File: config.mk
export PLATFORM = asap7
export DESIGN_NAME = hazard_controller_flat
export DESIGN_NICKNAME = d
export VERILOG_FILES = /design/src/rtl/hazard_controller_if.sv /design/src/rtl/hazard_controller.sv /design/src/flat_wrapper.sv
export SDC_FILE = /design/constraint.sdc
export NUM_CORES = 1
export LEC_CHECK = 0
export BUFFER_PORTS_ARGS = -buffer_cell BUFx3_ASAP7_75t_R
export CAP_MARGIN = 20
export CORE_ASPECT_RATIO = 1.4
export CORE_UTILIZATION = 45
export CORNER = BC
export CTS_BUF_LIST = BUFx16f_ASAP7_75t_R
export DETAILED_ROUTE_END_ITERATION = 8
export GPL_TIMING_DRIVEN = 0
export PLACE_DENSITY = 0.81
export RECOVER_POWER = 100
export SLEW_MARGIN = 20
export SYNTH_ARGS = -nofsm -noshare
export SYNTH_HDL_FRONTEND = slang
export SYNTH_SLANG_ARGS = --single-unit
export TNS_END_PERCENT = 10
File: constraint.sdc
# times in ps, capacitances in fF
create_clock -name clk -period 350 [get_ports clk]
set_clock_uncertainty 5 [all_clocks]
set_input_delay 52.5 -clock clk [delete_from_list [all_inputs] [get_ports clk]]
set_output_delay 52.5 -clock clk [all_outputs]
set_load 2 [all_outputs]
File: src/rtl/hazard_controller_if.sv
// Pipeline <-> hazard unit bundle: register tags and control inputs, plus forward/stall/flush outputs.
// The pipeline side drives the master modport; the hazard controller sits on the slave modport.
interface hazard_controller_if #(
  parameter int unsigned CNT_W = 16
);
  logic [4:0]       Rs1D, Rs2D, Rs1E, Rs2E, RdE, RdM, RdW;
  logic             RegWriteM, RegWriteW;
  logic             ResultSrcE, MissPredictionE, MulDivStartE, MulDivDoneE;
  logic [1:0]       ForwardAE, ForwardBE;
  logic             StallF, StallD, StallE, FlushD, FlushE, BubbleM;
  logic             MdBusy, MdTimeout;
  logic [CNT_W-1:0] StallCount;

  modport master (
    output Rs1D, Rs2D, Rs1E, Rs2E, RdE, RdM, RdW, RegWriteM, RegWriteW,
           ResultSrcE, MissPredictionE, MulDivStartE, MulDivDoneE,
    input  ForwardAE, ForwardBE, StallF, StallD, StallE, FlushD, FlushE,
           BubbleM, MdBusy, MdTimeout, StallCount
  );

  modport slave (
    input  Rs1D, Rs2D, Rs1E, Rs2E, RdE, RdM, RdW, RegWriteM, RegWriteW,
           ResultSrcE, MissPredictionE, MulDivStartE, MulDivDoneE,
    output ForwardAE, ForwardBE, StallF, StallD, StallE, FlushD, FlushE,
           BubbleM, MdBusy, MdTimeout, StallCount
  );
endinterface

File: src/rtl/hazard_controller.sv
// Pipeline hazard unit: operand forwarding, load-use stall, mispredict flush,
// and a two-state FSM that freezes the pipe while a multi-cycle mul/div runs.
module hazard_controller #(
  parameter int unsigned MD_TIMEOUT = 63,
  parameter int unsigned CNT_W      = 16
) (
  input logic              clk,
  input logic              rst_n,
  hazard_controller_if.slave hz
);

  typedef enum logic {IDLE, MD_BUSY} state_t;

  state_t           state_q, state_d;
  logic [7:0]       busy_cnt_q, busy_cnt_d;
  logic             timeout_q, timeout_d;
  logic [CNT_W-1:0] stall_cnt_q, stall_cnt_d;

  logic lw_stall;
  logic stall_f, stall_d, stall_e, flush_d, flush_e, bubble_m;

  function automatic logic [1:0] fwd_sel(input logic [4:0] rs);
    if (hz.RegWriteM && (hz.RdM != 5'd0) && (hz.RdM == rs))
      fwd_sel = 2'b10;
    else if (hz.RegWriteW && (hz.RdW != 5'd0) && (hz.RdW == rs))
      fwd_sel = 2'b01;
    else
      fwd_sel = 2'b00;
  endfunction

  assign hz.ForwardAE = fwd_sel(hz.Rs1E);
  assign hz.ForwardBE = fwd_sel(hz.Rs2E);

  assign lw_stall = hz.ResultSrcE && (hz.RdE != 5'd0) &&
                    ((hz.RdE == hz.Rs1D) || (hz.RdE == hz.Rs2D));

  always_comb begin
    state_d    = state_q;
    busy_cnt_d = busy_cnt_q;
    timeout_d  = timeout_q;
    stall_f    = 1'b0;
    stall_d    = 1'b0;
    stall_e    = 1'b0;
    flush_d    = 1'b0;
    flush_e    = 1'b0;
    bubble_m   = 1'b0;
    unique case (state_q)
      IDLE: begin
        if (hz.MissPredictionE) begin
          flush_d = 1'b1;
          flush_e = 1'b1;
        end else if (lw_stall) begin
          stall_f = 1'b1;
          stall_d = 1'b1;
          flush_e = 1'b1;
        end else if (hz.MulDivStartE && !hz.MulDivDoneE) begin
          stall_f    = 1'b1;
          stall_d    = 1'b1;
          stall_e    = 1'b1;
          bubble_m   = 1'b1;
          state_d    = MD_BUSY;
          busy_cnt_d = 8'd1;
        end
      end
      MD_BUSY: begin
        // Done takes precedence over the timeout check on the same cycle.
        if (hz.MulDivDoneE) begin
          state_d    = IDLE;
          busy_cnt_d = '0;
        end else if (busy_cnt_q == 8'(MD_TIMEOUT)) begin
          state_d    = IDLE;
          busy_cnt_d = '0;
          timeout_d  = 1'b1;
        end else begin
          stall_f    = 1'b1;
          stall_d    = 1'b1;
          stall_e    = 1'b1;
          bubble_m   = 1'b1;
          busy_cnt_d = busy_cnt_q + 8'd1;
        end
      end
      default: state_d = IDLE;
    endcase
  end

  always_comb begin
    stall_cnt_d = stall_cnt_q;
    if (stall_f && (stall_cnt_q != '1))
      stall_cnt_d = stall_cnt_q + 1'b1;
  end

  always_ff @(posedge clk or negedge rst_n) begin
    if (!rst_n) begin
      state_q     <= IDLE;
      busy_cnt_q  <= '0;
      timeout_q   <= 1'b0;
      stall_cnt_q <= '0;
    end else begin
      state_q     <= state_d;
      busy_cnt_q  <= busy_cnt_d;
      timeout_q   <= timeout_d;
      stall_cnt_q <= stall_cnt_d;
    end
  end

  assign hz.StallF     = stall_f;
  assign hz.StallD     = stall_d;
  assign hz.StallE     = stall_e;
  assign hz.FlushD     = flush_d;
  assign hz.FlushE     = flush_e;
  assign hz.BubbleM    = bubble_m;
  assign hz.MdBusy     = (state_q == MD_BUSY);
  assign hz.MdTimeout  = timeout_q;
  assign hz.StallCount = stall_cnt_q;

endmodule

File: src/flat_wrapper.sv
// flat-port wrapper written by rule: the top's interface ports become plain ports
module hazard_controller_flat 
#(
  parameter int unsigned MD_TIMEOUT = 63,
  parameter int unsigned CNT_W      = 16
)
  (clk, rst_n, hz_Rs1D, hz_Rs2D, hz_Rs1E, hz_Rs2E, hz_RdE, hz_RdM, hz_RdW, hz_RegWriteM, hz_RegWriteW, hz_ResultSrcE, hz_MissPredictionE, hz_MulDivStartE, hz_MulDivDoneE, hz_ForwardAE, hz_ForwardBE, hz_StallF, hz_StallD, hz_StallE, hz_FlushD, hz_FlushE, hz_BubbleM, hz_MdBusy, hz_MdTimeout, hz_StallCount);
  hazard_controller_if #(.CNT_W(CNT_W)) hz_i ();
  input logic clk;
  input logic rst_n;
  input wire logic [$bits(hz_i.Rs1D)-1:0] hz_Rs1D;
  input wire logic [$bits(hz_i.Rs2D)-1:0] hz_Rs2D;
  input wire logic [$bits(hz_i.Rs1E)-1:0] hz_Rs1E;
  input wire logic [$bits(hz_i.Rs2E)-1:0] hz_Rs2E;
  input wire logic [$bits(hz_i.RdE)-1:0] hz_RdE;
  input wire logic [$bits(hz_i.RdM)-1:0] hz_RdM;
  input wire logic [$bits(hz_i.RdW)-1:0] hz_RdW;
  input wire logic [$bits(hz_i.RegWriteM)-1:0] hz_RegWriteM;
  input wire logic [$bits(hz_i.RegWriteW)-1:0] hz_RegWriteW;
  input wire logic [$bits(hz_i.ResultSrcE)-1:0] hz_ResultSrcE;
  input wire logic [$bits(hz_i.MissPredictionE)-1:0] hz_MissPredictionE;
  input wire logic [$bits(hz_i.MulDivStartE)-1:0] hz_MulDivStartE;
  input wire logic [$bits(hz_i.MulDivDoneE)-1:0] hz_MulDivDoneE;
  output wire logic [$bits(hz_i.ForwardAE)-1:0] hz_ForwardAE;
  output wire logic [$bits(hz_i.ForwardBE)-1:0] hz_ForwardBE;
  output wire logic [$bits(hz_i.StallF)-1:0] hz_StallF;
  output wire logic [$bits(hz_i.StallD)-1:0] hz_StallD;
  output wire logic [$bits(hz_i.StallE)-1:0] hz_StallE;
  output wire logic [$bits(hz_i.FlushD)-1:0] hz_FlushD;
  output wire logic [$bits(hz_i.FlushE)-1:0] hz_FlushE;
  output wire logic [$bits(hz_i.BubbleM)-1:0] hz_BubbleM;
  output wire logic [$bits(hz_i.MdBusy)-1:0] hz_MdBusy;
  output wire logic [$bits(hz_i.MdTimeout)-1:0] hz_MdTimeout;
  output wire logic [$bits(hz_i.StallCount)-1:0] hz_StallCount;
  assign hz_i.Rs1D = hz_Rs1D;
  assign hz_i.Rs2D = hz_Rs2D;
  assign hz_i.Rs1E = hz_Rs1E;
  assign hz_i.Rs2E = hz_Rs2E;
  assign hz_i.RdE = hz_RdE;
  assign hz_i.RdM = hz_RdM;
  assign hz_i.RdW = hz_RdW;
  assign hz_i.RegWriteM = hz_RegWriteM;
  assign hz_i.RegWriteW = hz_RegWriteW;
  assign hz_i.ResultSrcE = hz_ResultSrcE;
  assign hz_i.MissPredictionE = hz_MissPredictionE;
  assign hz_i.MulDivStartE = hz_MulDivStartE;
  assign hz_i.MulDivDoneE = hz_MulDivDoneE;
  assign hz_ForwardAE = hz_i.ForwardAE;
  assign hz_ForwardBE = hz_i.ForwardBE;
  assign hz_StallF = hz_i.StallF;
  assign hz_StallD = hz_i.StallD;
  assign hz_StallE = hz_i.StallE;
  assign hz_FlushD = hz_i.FlushD;
  assign hz_FlushE = hz_i.FlushE;
  assign hz_BubbleM = hz_i.BubbleM;
  assign hz_MdBusy = hz_i.MdBusy;
  assign hz_MdTimeout = hz_i.MdTimeout;
  assign hz_StallCount = hz_i.StallCount;
  hazard_controller #(.MD_TIMEOUT(MD_TIMEOUT), .CNT_W(CNT_W)) u_core (.clk(clk), .rst_n(rst_n), .hz(hz_i));
endmodule
* Word level (Yosys, flattened, before mapping)
Cells that the tools add are included.
Word-level totals: register bits after elaboration 26, logic and storage cells 60, bits of input ports 43, output and inout bits 28
Operators by class: reduce and logical (&&, ||, !) cells 17, bitwise logic cells 2, mux-type cells 24, add/sub/neg operators 2, equality and inequality tests 11
Operators by type and width (number):
- 2-to-1 mux 8 bit | 5
- == test 5 bit | 6
- adder 16 x 1 -> 16 bit (second input constant) | 1
- inequality test 16 bit (second input constant) | 1
- case mux 8 bit (2 select lines) | 1
- nonzero test 5 bit | 3
- 2-to-1 mux 1 bit | 14
- logical AND 1 bit | 10
- adder 8 x 1 -> 8 bit (second input constant) | 1
- == test 8 x 6 -> 1 bit (second input constant) | 1
- AND reduction 3 bit | 2
- 2-to-1 mux 2 bit | 2
- inequality test 2 bit (second input constant) | 2
- case mux 1 bit (2 select lines) | 2
- inequality test 2 x 1 -> 1 bit (second input constant) | 1
- NOT 1 bit | 2
- zero test 1 bit | 1
- logical OR 1 bit | 1

* Depth between registers and ports, before layout
Gate-level depths: netlist (run 1).
word-level depth 7, mapped depth 8, depth with buffers taken out 6

* Worst setup path before layout (run 1)
Ideal clock, no wire load.
path type input to output, start input hz_RdE[4], end output hz_StallE, data required time 292.5 ps, stages 6, slack 115.7 ps, buffers on the path 1, arrival time 176.8 ps, cell sequence XNOR2x2 AND5x1 OA21x2 NOR2x1 AO21x1 BUFx2
Between the ends: word-level cells in the longest chain between the ends 6, elaborated cells between the ends (all ways) 9, classes of those cells eq/ne: 2; mux: 3; reduce/logical: 4
RTL lines:
- from (decl) | line flat_wrapper.sv:15 | input wire logic [$bits(hz_i.RdE)-1:0] hz_RdE;
- == test 5 bit or nonzero test 5 bit (tied branches) | line hazard_controller.sv:35, hazard_controller.sv:34
- logical OR 1 bit or logical AND 1 bit (tied branches) | line hazard_controller.sv:35, hazard_controller.sv:34
- logical AND 1 bit * | line hazard_controller.sv:34 | assign lw_stall = hz.ResultSrcE && (hz.RdE != 5'd0) &&
- 2-to-1 mux 1 bit * (2 in a row)
- case mux 1 bit (2 select lines) *
- to (decl) | line flat_wrapper.sv:28 | output wire logic [$bits(hz_i.StallE)-1:0] hz_StallE;
Mark *: on every way between the ends. The rest lies on a longest branch, timed or not.

* Final worst setup path (run 1)
start register u_core.busy_cnt_q[2], end output hz_StallF
Between the ends: word-level cells in the longest chain between the ends 4
RTL lines:
- from (decl) | line hazard_controller.sv:15 | logic [7:0] busy_cnt_q, busy_cnt_d;
- from (signal assigned) | line hazard_controller.sv:100 | busy_cnt_q <= busy_cnt_d;
- == test 8 x 6 -> 1 bit | line hazard_controller.sv:70 | end else if (busy_cnt_q == 8'(MD_TIMEOUT)) begin
- 2-to-1 mux 1 bit | line hazard_controller.sv:70
- 2-to-1 mux 1 bit | line hazard_controller.sv:67 | if (hz.MulDivDoneE) begin
- case mux 1 bit (2 select lines) | line hazard_controller.sv:47 | unique case (state_q)
- to (decl) | line flat_wrapper.sv:26 | output wire logic [$bits(hz_i.StallF)-1:0] hz_StallF;
No other way between the ends.

==> results of run 1 <==
-- cell usage in the layout, fill, tap and decap left out, types with 3 or more instances in the layout --
cell,n
OR3x1,7
AND4x1,5
XNOR2x2,36
DFFASRHQNx1,26
OA211x2,3
BUFx3,42
OR2x2,5
AND5x1,4
NOR2x1,14
NAND2x1,4
AO21x1,6
INVx1,26
OR4x1,7
AND3x1,6
TIEHIx1,26
XNOR2x1,4
AND2x2,9
OA21x2,11
AOI21x1,6
BUFx16f,3
OAI21x1,7
BUFx2,32
-- worst reg2reg max path: cells and delay by family, from the launching register on --
kind                   cells  stage delay, ps
XOR/XNOR                   1              11
buffers and inverters      1              26
AND/OR/NAND/NOR            3              92
flip-flops                 1              56
AO/OA/AOI/OAI              2              46
-- metal layers --
metal	part of all wire [%]	GRT usage [%]
M7	0	0
M6	0	0
M5	3.9	2.647
M4	11	4.062
M3	53	15.77
M2	32	12.81
-- power groups by stage --
stage / clock network [W] / registers [W] / logic, W
2_1_floorplan: 0 / 0.000158 / 0.000128
3_3_place_gp: 0 / 0.000162 / 0.000190
3_5_place_dp: 0 / 0.000162 / 0.000192
4_1_cts: 0.000118 / 0.000161 / 0.000193
5_1_grt: 0.000122 / 0.000162 / 0.000190
6_report: 0.000117 / 0.000160 / 0.000182
-- registers in the layout, indices dropped and copies added (netlist names) --
register              cells
u_core.hz.StallCount     16
u_core.busy_cnt_q         8
u_core.hz.MdBusy          1
u_core.hz.MdTimeout       1
-- worst max-delay path by stage --
stage,to,slack [ps]
CTS,hz_StallF,69
detailed placement,hz_StallE,87
finish,hz_StallF,68
floorplan,hz_StallE,116
global route,hz_StallF,62
global placement,hz_StallE,89
-- area by class of cell --
cell class	count	area [µm²]	area share, %
inverter	26	1.137	2.991
clock buffer	3	0.9623	2.531
sequential	26	9.856	25.92
timing repair buffer	70	5.715	15.03
buffer	4	0.2916	0.7669
tap	68	1.983	5.215
tie	26	1.137	2.991
multi-input combinational	144	16.94	44.56
-- metrics by stage --
stage	hold slack [ps]	setup slack, ps	instance area (µm²)
floorplan	30.60	115.7	29.55
global placement	32.22	89.19	37.66
detailed placement	33.08	87.40	37.66
CTS	24.80	69.03	38.62
global route	33.24	62.19	38.02
finish	31.78	67.77	38.02
-- logic make-up after synthesis --
family / after synthesis / synth area share [%]
DFF: 26 / 34.63
and+or+nand+nor: 67 / 22.59
other: 1 / 0.1537
AOI/OAI and AO/OA: 37 / 14.50
xor gates and xnor gates: 40 / 22.75
buffers and inverters: 30 / 5.379
==> metrics, run 1 <==
worst path bufs/invs=3; Die X=between 8 and 9 µm; DR WL M4=roughly 61 µm; Max Fclk=3543 MHz; Top delay family on crit path=simple AND/OR/NAND/NOR gates; Max IR drop VDD=3.031 mV; CTS resizes=0; Seq/Total Area, Yosys=roughly a third; reg2reg setup slack=about 100 ps; post-CTS setup buffer count=0; Routed Antenna Nets=0; grt ovf=0; Crit Path Max Fanout=6; Top FF cell, synth=DFFASRHQNx1; final WL=568 µm; FF+latch count, synth=26; hold buffers post-CTS=0; core box area=between 60 and 70 µm²; Worst Tran Pin Value=~86 ps; worst-skew pair later-pin latency=29 ps; Async SR Flop Fraction=between 90% and 100%; clock tree sinks=26; Tcrit/Tclk final=80.64%; final setup vio count=0; Layout Cells excl Fill=367; antenna cells=0; Crit path top cell by count=BUFx2; Initial Utilization=46.68%; Avg Vias per Cell=5.801; Nets=~340; Mapped Area=28.46 µm²; CP Cell Sequence=OR5x1 -> OA31x2 -> OR2x2 -> NOR2x1 -> INVx1 -> BUFx2 -> BUFx2; largest net degree at the start of global routing=27; reg2reg path depth=7; RSZ-0062 raised after global routing=false; Sw Ratio=33.60%; fillcell total=approximately 350; Reg-to-Reg End=u_core.hz.StallCount[9]; drt first-iter violations=40; area grow syn2layout=33.61%; relative slew slack=between 70% and 80%; final core utilization=around 62%; Critical Path Sink Type=output pin; WP depth=7; Gate Count Post-Synth=between 200 and 250; CTS clk-pin slew, worst paths=10 ps; Internal=around 0.00030 W; Clk pwr share=approximately 26%; M2 wire length=approximately 180 µm; WP data required=around 300 ps; share of cells above drive strength 1=48.83%; top-count cell post-synth=XNOR2x2; CP arrival=roughly 220 ps; crit-path max cell delay=56 ps; Crit-path slowest cell=DFFASRHQNx1; HP Class=primary input to async pin; Die Span Y=between 10 and 15 µm; vias in the first global route=2228; FP Rows=34; Yosys top cell area share=34.63%; Total Die Area=roughly 100 µm²; M3 wire len=about 300 µm; Total GRT Usage=7.247%; PwrDens=12060 mW/mm²; status=complete, no violations; synth warn=1; CTS HTree Levels=1; DR pass1 iterations=3; final hold vios=0; total CTS buffers=3; static leakage=22.85 nW; post-placement cell count=around 360; FF-to-FF Start=u_core.busy_cnt_q[2]; Worst setup startpoint=u_core.busy_cnt_q[2]; most common library cells after synthesis=XNOR2x2, DFFASRHQNx1, INVx1; Clock Path Buffers=2; total chip power=0.0004585 W; Worst Setup Start Kind=flop; area leader, netlist=DFFASRHQNx1; NetSw=between 0.00015 and 0.0002 W; Post-Syn Area per Cell=0.1416 µm²; CTS root buf=BUFx16f; Via Count=2129; Comb power frac=between 30% and 40%; Yosys cell types=32; CP Class=flop to output pin; setup TNS=0 ps; max_cap viols=0; routed len/inst=1.548 µm; Slew Viols, Final=0; first-pass GRT wire length=~960 µm; Seq pwr share=between 30% and 40%; IO Pins=71; Final min period=about 280 ps; post-route DRC violation count=0; Post-DP HPWL=487.7 µm; routability cong.=~0.57; synth top area cells=DFFASRHQNx1, XNOR2x2, NOR2x1, OA21x2, INVx1; CTS tree=done; PortBufs=70
No activity file was read; power rests on OpenSTA's default activity.
==> run 2, diff against run 1 <==
Clock period 350 ps to 280 ps, I/O delays scaled along.
==> run 2 against run 1 <==
  * Sequential power grew 25%
  * Total power increased by 25%
  * Non-clock buffer count stayed put
  * Largest cell class unchanged
  * Setup slack worse by 58 ps
  * Highest routed layer unchanged
  * Clock power increased by 25%
  * Cell count unchanged
  * Critical endpoint unchanged
  * Largest power group unchanged
  * Combinational power is 25% higher
==> metrics, run 2 (synthesis results as in run 1) <==
CP Class=flop to output pin (unchanged); Final min period=~270 ps; HP Class=primary input to async pin (unchanged); area grow syn2layout=33.66% (was 33.61%); most common cell after layout, fill and taps aside=BUFx3 (unchanged); vias in the first global route=2228 (unchanged); final setup vio count=0 (unchanged); setup TNS=0 ps (unchanged); CP arrival=223 ps (was 225 ps); Tcrit/Tclk final=~97%; post-CTS setup buffer count=0 (unchanged); Largest register FFs=16 (unchanged); Total Die Area=99.50 µm² (unchanged); PwrDens=15070 mW/mm² (was 12060 mW/mm²); dpl ws=38.40 ps (was 87.40 ps); Total GRT Usage=7.247% (unchanged); DR WL M4=61 µm (unchanged); CTS root buf=BUFx16f (unchanged); Critical Path Sink Type=output pin (unchanged); M3 wire len=301 µm (unchanged); DR pass1 iterations=3 (unchanged); status=complete, no violations (unchanged); Crit Path Max Fanout=6 (unchanged); Initial Utilization=46.68% (unchanged); Slew Viols, Final=0 (unchanged); Die Span Y=11.41 µm (unchanged); M2 wire length=182 µm (unchanged); drt first-iter violations=40 (unchanged); Max Fclk=~3700 MHz; largest net degree at the start of global routing=27 (unchanged); final WL=568 µm (unchanged); WP data required=233 ps (was 293 ps); Post-DP HPWL=487.7 µm (unchanged); PortBufs=70 (unchanged); Worst setup startpoint=u_core.busy_cnt_q[2] (unchanged); Worst Tran Pin Value=86.23 ps (unchanged); hold buffers post-CTS=0 (unchanged); fillcell total=353 (unchanged); Max IR drop VDD=3.788 mV (was 3.031 mV); static leakage=22.88 nW (was 22.85 nW); CTS clk-pin slew, worst paths=10 ps (about the same); Nets=344 (unchanged); reg2reg setup slack=30 ps (was 100 ps); Die X=8.721 µm (unchanged); CTS HTree Levels=1 (unchanged); Worst Setup Slack, final=9.506 ps (was 67.77 ps); grt ovf=0 (unchanged); relative slew slack=73.05% (unchanged); FF-to-FF Start=u_core.busy_cnt_q[2] (unchanged); Clock Path Buffers=2 (unchanged); share of cells above drive strength 1=48.83% (unchanged); register area=9.856 µm² (unchanged); clock tree sinks=26 (unchanged); antenna cells=0 (unchanged); FP Rows=34 (unchanged); Via Count=2129 (unchanged); first-pass GRT wire length=955 µm (unchanged); worst-skew pair later-pin latency=29 ps (about the same); routability cong.=0.5663 (unchanged); Multi-input gate area=16.94 µm² (unchanged); CTS resizes=0 (unchanged); CTS tree=done (unchanged); commonest non-fill, non-tap cells in the layout=BUFx3, XNOR2x2, BUFx2 (unchanged); Routed Antenna Nets=0 (unchanged); core box area=60.97 µm² (unchanged); routed len/inst=1.548 µm (unchanged); IO Pins=71 (unchanged); final hold vios=0 (unchanged); post-route DRC violation count=0 (unchanged); max_cap viols=0 (unchanged); RSZ-0062 raised after global routing=false (unchanged); Avg Vias per Cell=5.801 (unchanged); total CTS buffers=3 (unchanged); Worst Setup Start Kind=flop (unchanged)
[run 2: changes by cell type in the layout (fill, tap and decap cells not counted)]
cell   delta
BUFx2     -1
BUFx3     +1
[run 2: per-layer routing]
metal | vias up | part of all wire (%) | GRT usage (%)
M4 | 25 | 11 | 4.062
M6 | 0 | 0 | 0
M2 | 1146 | 32 | 12.81
M7 | - | 0 | 0
M3 | 115 | 53 | 15.77
M5 | 0 | 3.9 | 2.647
M1 | 843 | - | -
[run 2: power breakdown]
group / switching [W] / total, W / internal [W]
Combinational: 0.000106 / 0.000227 / 0.000122
Sequential: 0.0000387 / 0.000200 / 0.000161
Clock: 0.0000483 / 0.000146 / 0.0000980
[run 2: area by class of cell]
cell class | instances | area share, %
buffer | 4 | 0.7666
clock buffer | 3 | 2.530
inverter | 26 | 2.990
multi-input combinational | 144 | 44.54
sequential | 26 | 25.91
tap | 68 | 5.213
tie | 26 | 2.990
timing repair buffer | 70 | 15.06
[run 2: final timing paths]
check,end,cells after the start
worst max-delay path,hz_StallF,7
worst min-delay path,u_core.hz.StallCount[7],1
worst max register to register,u_core.hz.StallCount[9],7
worst min register to register,u_core.hz.MdTimeout,1
max in group asynchronous,u_core.hz.StallCount[13],1
min in group clk,u_core.hz.MdTimeout,1
[run 2: critical path, cell delays in order (launching register included)]
cell and delay, ps:
DFFASRHQNx1 56, OR5x1 46, OA31x2 26, OR2x2 20
NOR2x1 10, INVx1 9, BUFx2 14, BUFx3 13
[run 2: metrics by stage]
stage	util (%)	hold WS [ps]	area (µm²)	instances	power, W
3_5_place_dp	61.76	33.08	37.66	364	0.0004436
5_1_grt	62.39	22.74	38.04	367	0.0005925
3_3_place_gp	61.76	32.22	37.66	364	0.0004396
4_1_cts	63.34	14.30	38.62	367	0.0005907
2_1_floorplan	-	20.10	29.55	226	0.0003585
6_report	62.39	21.28	38.04	367	0.0005733
